==> src/rtl/iref_pwr_seq_if.sv <==
// ----------------------------------------------------------------------------
// iref_pwr_seq_if
// Groups the enable/status lines between the power manager, the IREF bias
// cell and the iref_pwr_seq sequencer.
//   EN        : request IREF powered and calibrated (level)
//   RDY_IREF  : asynchronous ready from the IREF cell
//   PU_IREF   : power-up control to the IREF cell
//   CAL_IREF  : calibrate control to the IREF cell
//   IREF_OK   : IREF calibrated and ready
//   IREF_ERR  : sequence failed, sticky until EN=0
//   STATE     : current sequencer state (debug)
//   RETRY_CNT : calibration retries consumed in the current sequence
// master = environment side (drives EN / RDY_IREF), slave = sequencer.
// ----------------------------------------------------------------------------
interface iref_pwr_seq_if;
   logic       EN;
   logic       RDY_IREF;
   logic       PU_IREF;
   logic       CAL_IREF;
   logic       IREF_OK;
   logic       IREF_ERR;
   logic [2:0] STATE;
   logic [1:0] RETRY_CNT;

   modport master (
      output EN, RDY_IREF,
      input  PU_IREF, CAL_IREF, IREF_OK, IREF_ERR, STATE, RETRY_CNT
   );

   modport slave (
      input  EN, RDY_IREF,
      output PU_IREF, CAL_IREF, IREF_OK, IREF_ERR, STATE, RETRY_CNT
   );
endinterface

==> src/rtl/iref_pwr_seq.sv <==
// ----------------------------------------------------------------------------
// iref_pwr_seq
// Power-up sequencer for the IREF bias-current cell: power-up, settle,
// calibrate and ready phases with calibration timeout, bounded retry (with a
// power-off backoff between attempts) and sticky error reporting.
// Ports:
//   CLK : system clock, all logic on the rising edge
//   RST : synchronous active-high reset
//   bus : iref_pwr_seq_if.slave (EN, RDY_IREF in; PU_IREF, CAL_IREF,
//         IREF_OK, IREF_ERR, STATE, RETRY_CNT out)
// All outputs are registered and change on the same edge as the state.
// ----------------------------------------------------------------------------
module iref_pwr_seq #(
   parameter int SETTLE_CYC  = 16,
   parameter int TIMEOUT_CYC = 1024,
   parameter int MAX_RETRY   = 2,
   parameter int CNT_W       = 12
) (
   input  logic          CLK,
   input  logic          RST,
   iref_pwr_seq_if.slave bus
);

   typedef enum logic [2:0] {
      IDLE    = 3'd0,
      SETTLE  = 3'd1,
      CAL     = 3'd2,
      READY   = 3'd3,
      BACKOFF = 3'd4,
      ERROR   = 3'd5
   } state_t;

   localparam logic [CNT_W-1:0] SETTLE_LAST  = CNT_W'(SETTLE_CYC - 1);
   localparam logic [CNT_W-1:0] TIMEOUT_LAST = CNT_W'(TIMEOUT_CYC - 1);
   localparam logic [1:0]       RETRY_MAX    = 2'(MAX_RETRY);

   state_t           state_q;
   logic [CNT_W-1:0] cnt_q;
   logic [1:0]       retry_q;
   logic             rdy_p0;
   logic             rdy_p1;
   logic             pu_q;
   logic             cal_q;
   logic             ok_q;
   logic             err_q;

   // Output pattern {PU, CAL, OK, ERR} owned by each state. CAL is only ever
   // set in a state that also sets PU, and PU is already high in SETTLE, so
   // the two controls never rise together.
   function automatic logic [3:0] outs_of(state_t s);
      case (s)
         SETTLE:  outs_of = 4'b1000;
         CAL:     outs_of = 4'b1100;
         READY:   outs_of = 4'b1010;
         ERROR:   outs_of = 4'b0001;
         default: outs_of = 4'b0000;
      endcase
   endfunction

   always_ff @(posedge CLK) begin
      if (RST) begin
         state_q <= IDLE;
         cnt_q   <= '0;
         retry_q <= '0;
         rdy_p0  <= 1'b0;
         rdy_p1  <= 1'b0;
         {pu_q, cal_q, ok_q, err_q} <= 4'b0000;
      end else begin
         // ---- stage p0 -> p1: RDY_IREF synchroniser ----
         rdy_p0 <= bus.RDY_IREF;
         rdy_p1 <= rdy_p0;

         // ---- sequencer state, counter and registered outputs ----
         if (!bus.EN) begin
            // Dropping EN aborts from anywhere and clears the retry budget,
            // so the next request always starts a fresh sequence.
            state_q <= IDLE;
            cnt_q   <= '0;
            retry_q <= '0;
            {pu_q, cal_q, ok_q, err_q} <= outs_of(IDLE);
         end else begin
            case (state_q)
               IDLE: begin
                  state_q <= SETTLE;
                  cnt_q   <= '0;
                  {pu_q, cal_q, ok_q, err_q} <= outs_of(SETTLE);
               end
               SETTLE: begin
                  if (cnt_q == SETTLE_LAST) begin
                     state_q <= CAL;
                     cnt_q   <= '0;
                     {pu_q, cal_q, ok_q, err_q} <= outs_of(CAL);
                  end else begin
                     cnt_q <= cnt_q + CNT_W'(1);
                  end
               end
               CAL: begin
                  // A ready that lands on the timeout edge still wins.
                  if (rdy_p1) begin
                     state_q <= READY;
                     cnt_q   <= '0;
                     {pu_q, cal_q, ok_q, err_q} <= outs_of(READY);
                  end else if (cnt_q == TIMEOUT_LAST) begin
                     cnt_q <= '0;
                     if (retry_q < RETRY_MAX) begin
                        retry_q <= retry_q + 2'd1;
                        state_q <= BACKOFF;
                        {pu_q, cal_q, ok_q, err_q} <= outs_of(BACKOFF);
                     end else begin
                        state_q <= ERROR;
                        {pu_q, cal_q, ok_q, err_q} <= outs_of(ERROR);
                     end
                  end else begin
                     cnt_q <= cnt_q + CNT_W'(1);
                  end
               end
               BACKOFF: begin
                  // Cell is unpowered here so it drops RDY_IREF; any ready
                  // seen now is stale and deliberately ignored.
                  if (cnt_q == SETTLE_LAST) begin
                     state_q <= SETTLE;
                     cnt_q   <= '0;
                     {pu_q, cal_q, ok_q, err_q} <= outs_of(SETTLE);
                  end else begin
                     cnt_q <= cnt_q + CNT_W'(1);
                  end
               end
               READY: begin
                  // Losing ready after calibration is a hard failure.
                  if (!rdy_p1) begin
                     state_q <= ERROR;
                     {pu_q, cal_q, ok_q, err_q} <= outs_of(ERROR);
                  end
               end
               ERROR: begin
                  state_q <= ERROR;
               end
               default: begin
                  state_q <= IDLE;
                  cnt_q   <= '0;
                  retry_q <= '0;
                  {pu_q, cal_q, ok_q, err_q} <= outs_of(IDLE);
               end
            endcase
         end
      end
   end

   assign bus.PU_IREF   = pu_q;
   assign bus.CAL_IREF  = cal_q;
   assign bus.IREF_OK   = ok_q;
   assign bus.IREF_ERR  = err_q;
   assign bus.STATE     = state_q;
   assign bus.RETRY_CNT = retry_q;

endmodule

==> src/flat_wrapper.sv <==
// flat-port wrapper written by rule: the top's interface ports become plain ports
module iref_pwr_seq_flat 
#(
   parameter int SETTLE_CYC  = 16,
   parameter int TIMEOUT_CYC = 1024,
   parameter int MAX_RETRY   = 2,
   parameter int CNT_W       = 12
)
  (CLK, RST, bus_EN, bus_RDY_IREF, bus_PU_IREF, bus_CAL_IREF, bus_IREF_OK, bus_IREF_ERR, bus_STATE, bus_RETRY_CNT);
  iref_pwr_seq_if bus_i ();
  input  logic CLK;
  input  logic RST;
  input wire logic [$bits(bus_i.EN)-1:0] bus_EN;
  input wire logic [$bits(bus_i.RDY_IREF)-1:0] bus_RDY_IREF;
  output wire logic [$bits(bus_i.PU_IREF)-1:0] bus_PU_IREF;
  output wire logic [$bits(bus_i.CAL_IREF)-1:0] bus_CAL_IREF;
  output wire logic [$bits(bus_i.IREF_OK)-1:0] bus_IREF_OK;
  output wire logic [$bits(bus_i.IREF_ERR)-1:0] bus_IREF_ERR;
  output wire logic [$bits(bus_i.STATE)-1:0] bus_STATE;
  output wire logic [$bits(bus_i.RETRY_CNT)-1:0] bus_RETRY_CNT;
  assign bus_i.EN = bus_EN;
  assign bus_i.RDY_IREF = bus_RDY_IREF;
  assign bus_PU_IREF = bus_i.PU_IREF;
  assign bus_CAL_IREF = bus_i.CAL_IREF;
  assign bus_IREF_OK = bus_i.IREF_OK;
  assign bus_IREF_ERR = bus_i.IREF_ERR;
  assign bus_STATE = bus_i.STATE;
  assign bus_RETRY_CNT = bus_i.RETRY_CNT;
  iref_pwr_seq #(.SETTLE_CYC(SETTLE_CYC), .TIMEOUT_CYC(TIMEOUT_CYC), .MAX_RETRY(MAX_RETRY), .CNT_W(CNT_W)) u_core (.CLK(CLK), .RST(RST), .bus(bus_i));
endmodule
==> config.mk <==
export PLATFORM = asap7
export DESIGN_NAME = iref_pwr_seq_flat
export DESIGN_NICKNAME = d
export VERILOG_FILES = /design/src/rtl/iref_pwr_seq_if.sv /design/src/rtl/iref_pwr_seq.sv /design/src/flat_wrapper.sv
export SDC_FILE = /design/constraint.sdc
export NUM_CORES = 1
export LEC_CHECK = 0
export BUFFER_PORTS_ARGS = -buffer_cell BUFx2_ASAP7_75t_R
export CORE_UTILIZATION = 63
export CORNER = TC
export DETAILED_ROUTE_END_ITERATION = 8
export PLACE_DENSITY = 0.9
export SYNTH_ARGS = -nofsm -noshare
export SYNTH_HDL_FRONTEND = slang
export SYNTH_SLANG_ARGS = --single-unit
export TNS_END_PERCENT = 20
==> constraint.sdc <==
# times in ps, capacitances in fF
create_clock -name CLK -period 530 [get_ports CLK]
set_input_delay 53 -clock CLK [delete_from_list [all_inputs] [get_ports CLK]]
set_output_delay 53 -clock CLK [all_outputs]
set_load 1 [all_outputs]
## Yosys cells after proc, flatten, opt, wreduce, memory -nomap -nowiden

Cells that the tools add are included.

| cells by class | value |
|---|---|
| add/sub/neg operators | 2 |
| bitwise gates (word level) | 3 |
| equal/unequal tests | 15 |
| muxes and demuxes | 29 |
| $lt $le $gt $ge | 1 |
| reduce and logical (&&, ||, !) cells | 9 |

Operators with widths:

| cell | number |
|---|---|
| $mux 12 | 3 |
| $pmux 12 s3 | 1 |
| $pmux 3 s6 | 1 |
| $mux 3 | 5 |
| $add 12x1->12 const B | 1 |
| $eq 12x10->1 const B | 1 |
| $eq 12x4->1 const B | 1 |
| $reduce_and 4->1 | 3 |
| $mux 1 | 11 |
| $ne 2x1->1 const B | 5 |
| $pmux 1 s5 | 2 |
| $pmux 1 s4 | 2 |
| $eq 3x2->1 const B | 2 |
| $eq 3x3->1 const B | 2 |
| $mux 2 | 3 |
| $reduce_or 2->1 | 3 |
| $reduce_and 5->1 | 1 |
| $reduce_or 5->1 | 1 |
| $ne 2x2->1 const B | 2 |
| $pmux 2 s2 | 1 |
| $eq 3x1->1 const B | 1 |
| $logic_not 3->1 | 1 |
| $ne 3x1->1 const B | 1 |
| $not 1->1 | 3 |
| other kinds (2) | 2 |

| word-level totals | value |
|---|---|
| word-level logic and storage cells | 68 |
| register bits | 23 |

## Longest topological paths before layout

Gate-level depths: netlist (run 1).

| logic depth | value |
|---|---|
| word-level depth | 5 |
| gate-level depth with buffers | 7 |
| gate-level depth less buffers | 5 |

## Least setup slack after synthesis (run 1)

Ideal clock, no wire load.

| path | value |
|---|---|
| kind | reg2reg |
| start | reg u_core.cnt_q[2] |
| end | reg u_core.cnt_q[11] |
| setup time | 17.3 ps |
| arrival | 280.5 ps |
| stages on the path, launching flop included | 6 |
| data required time | 512.7 ps |
| period minus slack after synthesis | 297.8 ps |
| path slack | 232.2 ps |
| cell sequence | DFFHQNx1 > OR5x1 > OR3x1 > OR5x1 > XOR2x2 > AND2x2 |

| on the way | value |
|---|---|
| cells in the longest elaborated chain, start to end | 4 |
| elaborated cells between the ends (all ways) | 7 |

RTL lines:

| what | line | source |
|---|---|---|
| from (decl) | iref_pwr_seq.sv:38 | `logic [CNT_W-1:0] cnt_q;` |
| from (signal assigned) | iref_pwr_seq.sv:94 | `cnt_q <= cnt_q + CNT_W'(1);` |
| from (signal assigned) | iref_pwr_seq.sv:114 | `cnt_q <= cnt_q + CNT_W'(1);` |
| from (signal assigned) | iref_pwr_seq.sv:125 | `cnt_q <= cnt_q + CNT_W'(1);` |
| $add 12x1->12 / $eq 12x10->1 (equally long branches) | -- |  |
| $mux 12 | iref_pwr_seq.sv:103 | `end else if (cnt_q == TIMEOUT_LAST) begin` |
| $mux 12 | iref_pwr_seq.sv:99 | `if (rdy_p1) begin` |
| $pmux 12 s3 (*) | iref_pwr_seq.sv:82 | `case (state_q)` |

Every way passes the cells marked *; elsewhere a longest branch is shown, timed or not.
A chain may end at the register's enable or synchronous reset.

## Worst setup path after layout (run 1)

| path | value |
|---|---|
| start | reg u_core.state_q[0], in the netlist u_core.bus.STATE[0] |
| end | reg u_core.cnt_q[11] |

| on the way | value |
|---|---|
| cells in the longest elaborated chain, start to end | 3 |
| elaborated cells between the ends (all ways) | 8 |

RTL lines:

| what | line | source |
|---|---|---|
| from (decl) | iref_pwr_seq.sv:37 | `state_t state_q;` |
| from (signal assigned) | iref_pwr_seq.sv:62 | `state_q <= IDLE;` |
| from (signal assigned) | iref_pwr_seq.sv:77 | `state_q <= IDLE;` |
| from (signal assigned) | iref_pwr_seq.sv:84 | `state_q <= SETTLE;` |
| $eq 3x3->1, or another cell as far along | iref_pwr_seq.sv:82 |  |
| $reduce_or 2->1 (no source line) | -- |  |
| $pmux 12 s3 | iref_pwr_seq.sv:82 |  |

Parallel ways exist; a longest one is shown, timed or not.

==> run metrics, run 1 <==
Die Y=7.37 µm; Int Pwr=about 0.075 mW; Area Growth Syn to Fin=10.8%; Worst Hold Class=in -> reg; sequential share of power=0.544; Setup Viol. Count Final=0; RSZ-0062 raised after global routing=no; clock-pin slew of the registers on the worst-case setup and hold paths=41 ps; vias in the first global route=1,272; drc violations=0; clk buf depth=2; global-route usage over all layers=0.0764; Peak VDD IR=between 2 and 2.5 mV; critical path peak fanout=11; Worst path max stage delay=around 90 ps; worst r2r dst=u_core.cnt_q[11]; PostCTS Resize Cnt=0; cell mode on critical path=AND2x2; final hold viol count=0; final WL=between 300 and 400 µm; die area=around 54 µm²; Worst Hold Path EP=u_core.rdy_p1; clock buffer count from CTS=3; startpoint types=flop; most frequent cells in the layout=DFFHQNx1 (23), AND3x1 (16), BUFx2 (15); # IOs=13; Mapped Area=18.2 µm²; Post-Syn Instances=140; reg2reg setup slack=a little over 200 ps; switching pwr=0.0273 mW; Via density=6.89; CORE AREA=~27 µm²; # Max-Cap Violations=0; f_max=approximately 3100 MHz; Hold Path Stages=2; Top delay family on crit path=simple AND/OR/NAND/NOR gates; critical path type=reg -> reg; row count=19; Hold Startpoint=RST; post-layout instance area=between 20 and 25 µm²; Setup WS post-layout=205 ps; worst-skew pair later-pin latency=50 ps; combinational share of power=0.167; Tmin final=~320 ps; Cell Pwr Density=5080 nW/µm²; Warnings, synthesis=1; buffer and inverter count on the worst path=1; syn avg cell area=around 0.13 µm²; crit path capture type=flop; most common cell after layout, fill and taps aside=DFFHQNx1; DR iter-0 viols=44; first-pass GRT wire length=around 530 µm; Final nets=around 160; root buf cell=BUFx2; cts hold-fix bufs=0; reg2reg path depth=5; clock network fraction of total power=0.289; clock skew=between 5 and 6 ps; Lkg Pwr=about 18 nW; DP Area=slightly below 20 µm²; relative slew slack=0.684; WL M4=27 µm; Synthesized Nets=between 100 and 150; post-synthesis sequential area ratio=0.369; M3 Wirelength=around 160 µm; M2 WL=about 110 µm; DRT antenna net count=0; die width=roughly 7.4 µm; via count=between 1,000 and 1,500; share of layout cells above drive strength 1=0.320; placer congestion estimate=between 0.5 and 0.6; average wire per cell in the routed design=around 1.6 µm; clock tree from TritonCTS=built; Max Slew Vio Count=0; crit path DAT=around 360 ps; detailed placement HPWL=about 240 µm; H-tree lvl count=1; Clock Sinks=23; pre-CTS setup slack=between 200 and 250 ps; number of buffers inserted by port buffering=12; setup_tns=0 ps; Distinct cells, synth=28; worst r2r src=u_core.bus.STATE[0]; ant diodes=0; largest net degree at the start of global routing=14; CP max stage cell=DFFHQNx1; flop and latch count out of synthesis=23; CP required=between 500 and 600 ps; Slew @ Worst Pin=approximately 100 ps; Switching Fraction=0.267; postcts setup bufs=0; initial core utilization=0.663; Congestion Overflow GR=0; Critical Path, Cell by Cell=INVx1 -> AND2x2 -> OR5x1 -> XOR2x2 -> AND2x2; outcome=finished clean; Final Cycle Share=0.613; DRT Pass-1 Iters=4
[area by class of cell]
cell class	count	area [µm²]
clock buffer	4	0.423
timing repair buffer	12	0.875
inverter	12	0.525
multi-input combinational	99	10.5
tap	38	1.11
sequential	23	6.71
fill	122	7.26
[how the worst max path moves through the flow]
stage	cells past startpoint	slack [ps]	start	endpoint
2_1_floorplan	5	232	u_core.cnt_q[2]	u_core.cnt_q[11]
3_3_place_gp	5	220	u_core.bus.STATE[0]	u_core.cnt_q[11]
3_5_place_dp	5	213	u_core.bus.STATE[0]	u_core.cnt_q[11]
4_1_cts	5	208	u_core.bus.STATE[0]	u_core.cnt_q[11]
5_1_grt	5	196	u_core.bus.STATE[0]	u_core.cnt_q[11]
6_report	5	205	u_core.bus.STATE[0]	u_core.cnt_q[11]
[stage by stage]
step	hold slack (ps)	cells	power, mW	util
6_report	6.27	188	0.102	0.735
5_1_grt	5.93	188	0.105	0.735
4_1_cts	6.39	188	0.102	0.735
3_5_place_dp	49.7	184	0.0751	0.720
3_3_place_gp	48.5	184	0.0748	0.720
2_1_floorplan	47.7	140	0.0727	-
[sequential cells by signal, indices dropped and copies added, names as in the netlist]
name,cells
u_core.bus.CAL_IREF,1
u_core.bus.IREF_ERR,1
u_core.bus.IREF_OK,1
u_core.bus.PU_IREF,1
u_core.bus.RETRY_CNT,2
u_core.bus.STATE,3
u_core.cnt_q,12
u_core.rdy_p0,1
u_core.rdy_p1,1
[power by group through the flow]
stage	clock [mW]	sequential [mW]	combinational (mW)
global route	0.0313	0.0559	0.0179
detailed placement	0	0.0581	0.0170
CTS	0.0297	0.0557	0.0171
global placement	0	0.0580	0.0168
finish	0.0295	0.0557	0.0171
floorplan	0	0.0564	0.0163
[cell usage after synthesis, drive strengths merged]
library cell  instances  area, µm²
AND2                 11       1.02
AND3                 16       1.40
AND4                  7      0.729
AO21                  7      0.612
AO32                  2      0.233
AOI21                 2      0.233
AOI211                2      0.350
AOI221                1      0.204
BUF                   6      0.437
DFFHQN               23       6.71
INV                  12      0.525
NAND2                 9      0.787
NAND3                 1      0.160
NOR2                  6      0.525
OA21                  3      0.306
OA211                 2      0.233
OA222                 1      0.175
OA31                  2      0.437
OAI21                 3      0.350
OR2                   3      0.262
OR3                   6      0.525
OR4                   5      0.525
OR5                   4      0.496
XOR2                  6      0.962
[per-layer routing]
| metal | vias up | part of all wire | track usage |
|---|---|---|---|
| M7 | - | 0 | 0 |
| M4 | 7 | 0.089 | 0.0311 |
| M1 | 520 | - | - |
| M2 | 701 | 0.36 | 0.158 |
| M5 | 0 | 0.017 | 0.0139 |
| M6 | 0 | 0 | 0 |
| M3 | 68 | 0.54 | 0.167 |
[cells by family after synthesis]
group	count (synthesis)	synth area share
simple gates	68	0.353
buf+inv	18	0.0529
xor+xnor	6	0.0529
compound gates	25	0.172
flops	23	0.369
Note: power is estimated with default switching activity, not from simulation.
==> inputs of run 2 (changes only) <==
--- a/config.mk
+++ b/config.mk
@@ -6,10 +6,10 @@
 export NUM_CORES = 1
 export LEC_CHECK = 0
 export BUFFER_PORTS_ARGS = -buffer_cell BUFx2_ASAP7_75t_R
-export CORE_UTILIZATION = 63
+export CORE_UTILIZATION = 58
 export CORNER = TC
 export DETAILED_ROUTE_END_ITERATION = 8
-export PLACE_DENSITY = 0.9
+export PLACE_DENSITY = 0.84
 export SYNTH_ARGS = -nofsm -noshare
 export SYNTH_HDL_FRONTEND = slang
 export SYNTH_SLANG_ARGS = --single-unit
==> constraint.sdc (replaced) <==
# times in ps, capacitances in fF
create_clock -name CLK -period 330 [get_ports CLK]
set_input_delay 33 -clock CLK [delete_from_list [all_inputs] [get_ports CLK]]
set_output_delay 33 -clock CLK [all_outputs]
set_load 1 [all_outputs]
==> run metrics, run 2 (same netlist as run 1, synthesis figures left out) <==
critical path type=reg -> reg; crit path DAT=332 ps (-31 ps); drc violations=0 (unchanged); largest net degree at the start of global routing=13 (-1); CP required=365 ps (-203 ps); setup_tns=0 ps (unchanged); row count=20 (+1); most frequent cells in the layout=DFFHQNx1 (23), BUFx2 (18), AND3x1 (16); Final Cycle Share=0.901 (+0.288); clk buf depth=2 (unchanged); Worst Hold Class=in -> reg; Setup Viol. Count Final=0 (unchanged); vias in the first global route=1,252 (-1.6%); initial core utilization=0.606 (-0.0577); Cell Pwr Density=7530 nW/µm² (+48%); clock buffer count from CTS=3 (unchanged); # Max-Cap Violations=0 (unchanged); first-pass GRT wire length=530 µm (+0.95%); root buf cell=BUFx2; die width=7.60 µm (+3.1%); RSZ-0062 raised after global routing=no; Clock Sinks=23 (unchanged); Lkg Pwr=19.2 nW (+5.7%); Min Hold Slack=2.06 ps (-4.21 ps); relative slew slack=0.728 (+0.0442); global-route usage over all layers=0.0686 (-0.00779); Max Slew Vio Count=0 (unchanged); DRT antenna net count=0 (unchanged); M3 Wirelength=158 µm (-2.5%); clock tree from TritonCTS=built; die area=57.8 µm² (+6.3%); ant diodes=0 (unchanged); post-layout util=0.691 (-0.0440); Tmin final=297 ps (-27.4 ps); Area Growth Syn to Fin=14.1%; number of buffers inserted by port buffering=12 (unchanged); Biggest register=u_core.cnt_q; Critical Path, Cell by Cell=OR5x1 -> OR4x1 -> AND2x4 -> OR4x2 -> AOI221x1; number of flip-flops in the largest register=12 (unchanged); Via density=6.86 (-0.51%); Die Y=7.60 µm (+3.1%); DR iter-0 viols=45 (+2.3%); Setup WS post-layout=32.8 ps (-173 ps); clock skew=5.00 ps (-0.536 ps); average wire per cell in the routed design=1.59 µm (-1.3%); clock-pin slew of the registers on the worst-case setup and hold paths=40 ps (about the same); startpoint types=flop; fillers=151 (+24%); detailed placement HPWL=244 µm (+3.3%); critical path peak fanout=5 (-6); outcome=finished clean; # IOs=13 (unchanged); share of layout cells above drive strength 1=0.354 (+0.0344); Final nets=163 (+5.2%); pre-CTS setup slack=37.1 ps (-175 ps); DRT Pass-1 Iters=3 (-1); H-tree lvl count=1 (unchanged); worst-skew pair later-pin latency=49 ps (about the same); final WL=314 µm (+4.0%); most common cell after layout, fill and taps aside=DFFHQNx1; Top delay family on crit path=simple AND/OR/NAND/NOR gates; CP max stage cell=DFFHQNx1; placer congestion estimate=0.521 (-5.4%); buffer and inverter count on the worst path=0 (-1); via count=1,358 (+4.8%); WL M4=29 µm (+7.4%); crit path capture type=flop; f_max=3360 MHz (+9.2%); final hold viol count=0 (unchanged); Worst path max stage delay=72 ps (-20 ps); multi-input logic area=10.5 µm² (unchanged); Peak VDD IR=3.44 mV (+48%); CORE AREA=30.0 µm² (+9.5%); M2 WL=118 µm (+9.3%); Slew @ Worst Pin=86.9 ps (-14.1 ps); Congestion Overflow GR=0 (unchanged); register area=6.71 µm² (unchanged)
-- run 2: layout make-up --
cell class	count	area share
Multi-Input combinational cell	99	0.507
Sequential cell	23	0.323
Timing Repair Buffer	20	0.0744
Tap cell	40	0.0562
Inverter	12	0.0253
Clock buffer	4	0.0140
-- run 2: path summary, 6_finish.rpt --
path                                            end            start  slack (ps)  depth (start not counted)
worst max-delay path            u_core.bus.IREF_ERR  u_core.cnt_q[3]          33                          5
worst min-delay path                  u_core.rdy_p1              RST           2                          3
worst max register to register  u_core.bus.IREF_ERR  u_core.cnt_q[3]          33                          5
worst min register to register        u_core.rdy_p1    u_core.rdy_p0          49                          1
-- run 2: stage by stage --
stage | cells | instance area, µm² | total power, mW
floorplan | 140 | 18.2 | 0.117
global placement | 192 | 20.3 | 0.122
detailed placement | 192 | 20.3 | 0.122
CTS | 198 | 20.8 | 0.156
global route | 198 | 20.8 | 0.160
finish | 198 | 20.8 | 0.156
-- run 2: what timing repair did --
action / in CTS / in global routing
gates resized for setup: 0 / 0
endpoints found under the hold margin: 2 / 0
hold buffers: 2 / 0
setup endpoints to repair: 0 / 0
setup buffers: 0 / 0
-- run 2: layer usage --
metal,up-vias,GRT usage,part of all wire
M1,536,-,-
M2,726,0.154,0.38
M3,83,0.144,0.50
M4,13,0.0150,0.092
M5,0,0.0204,0.025
M6,0,0,0
M7,-,0,0
-- run 2: worst min-delay path: stages --
cell and delay (ps):
BUFx2 13, BUFx2 17, NOR2x1 8
-- run 2: power by group --
part	leakage, nW	internal, mW	switching, mW
Clock	0.273	0.0124	0.0247
Combinational	13.8	0.0149	0.0162
Sequential	5.07	0.0851	0.00306
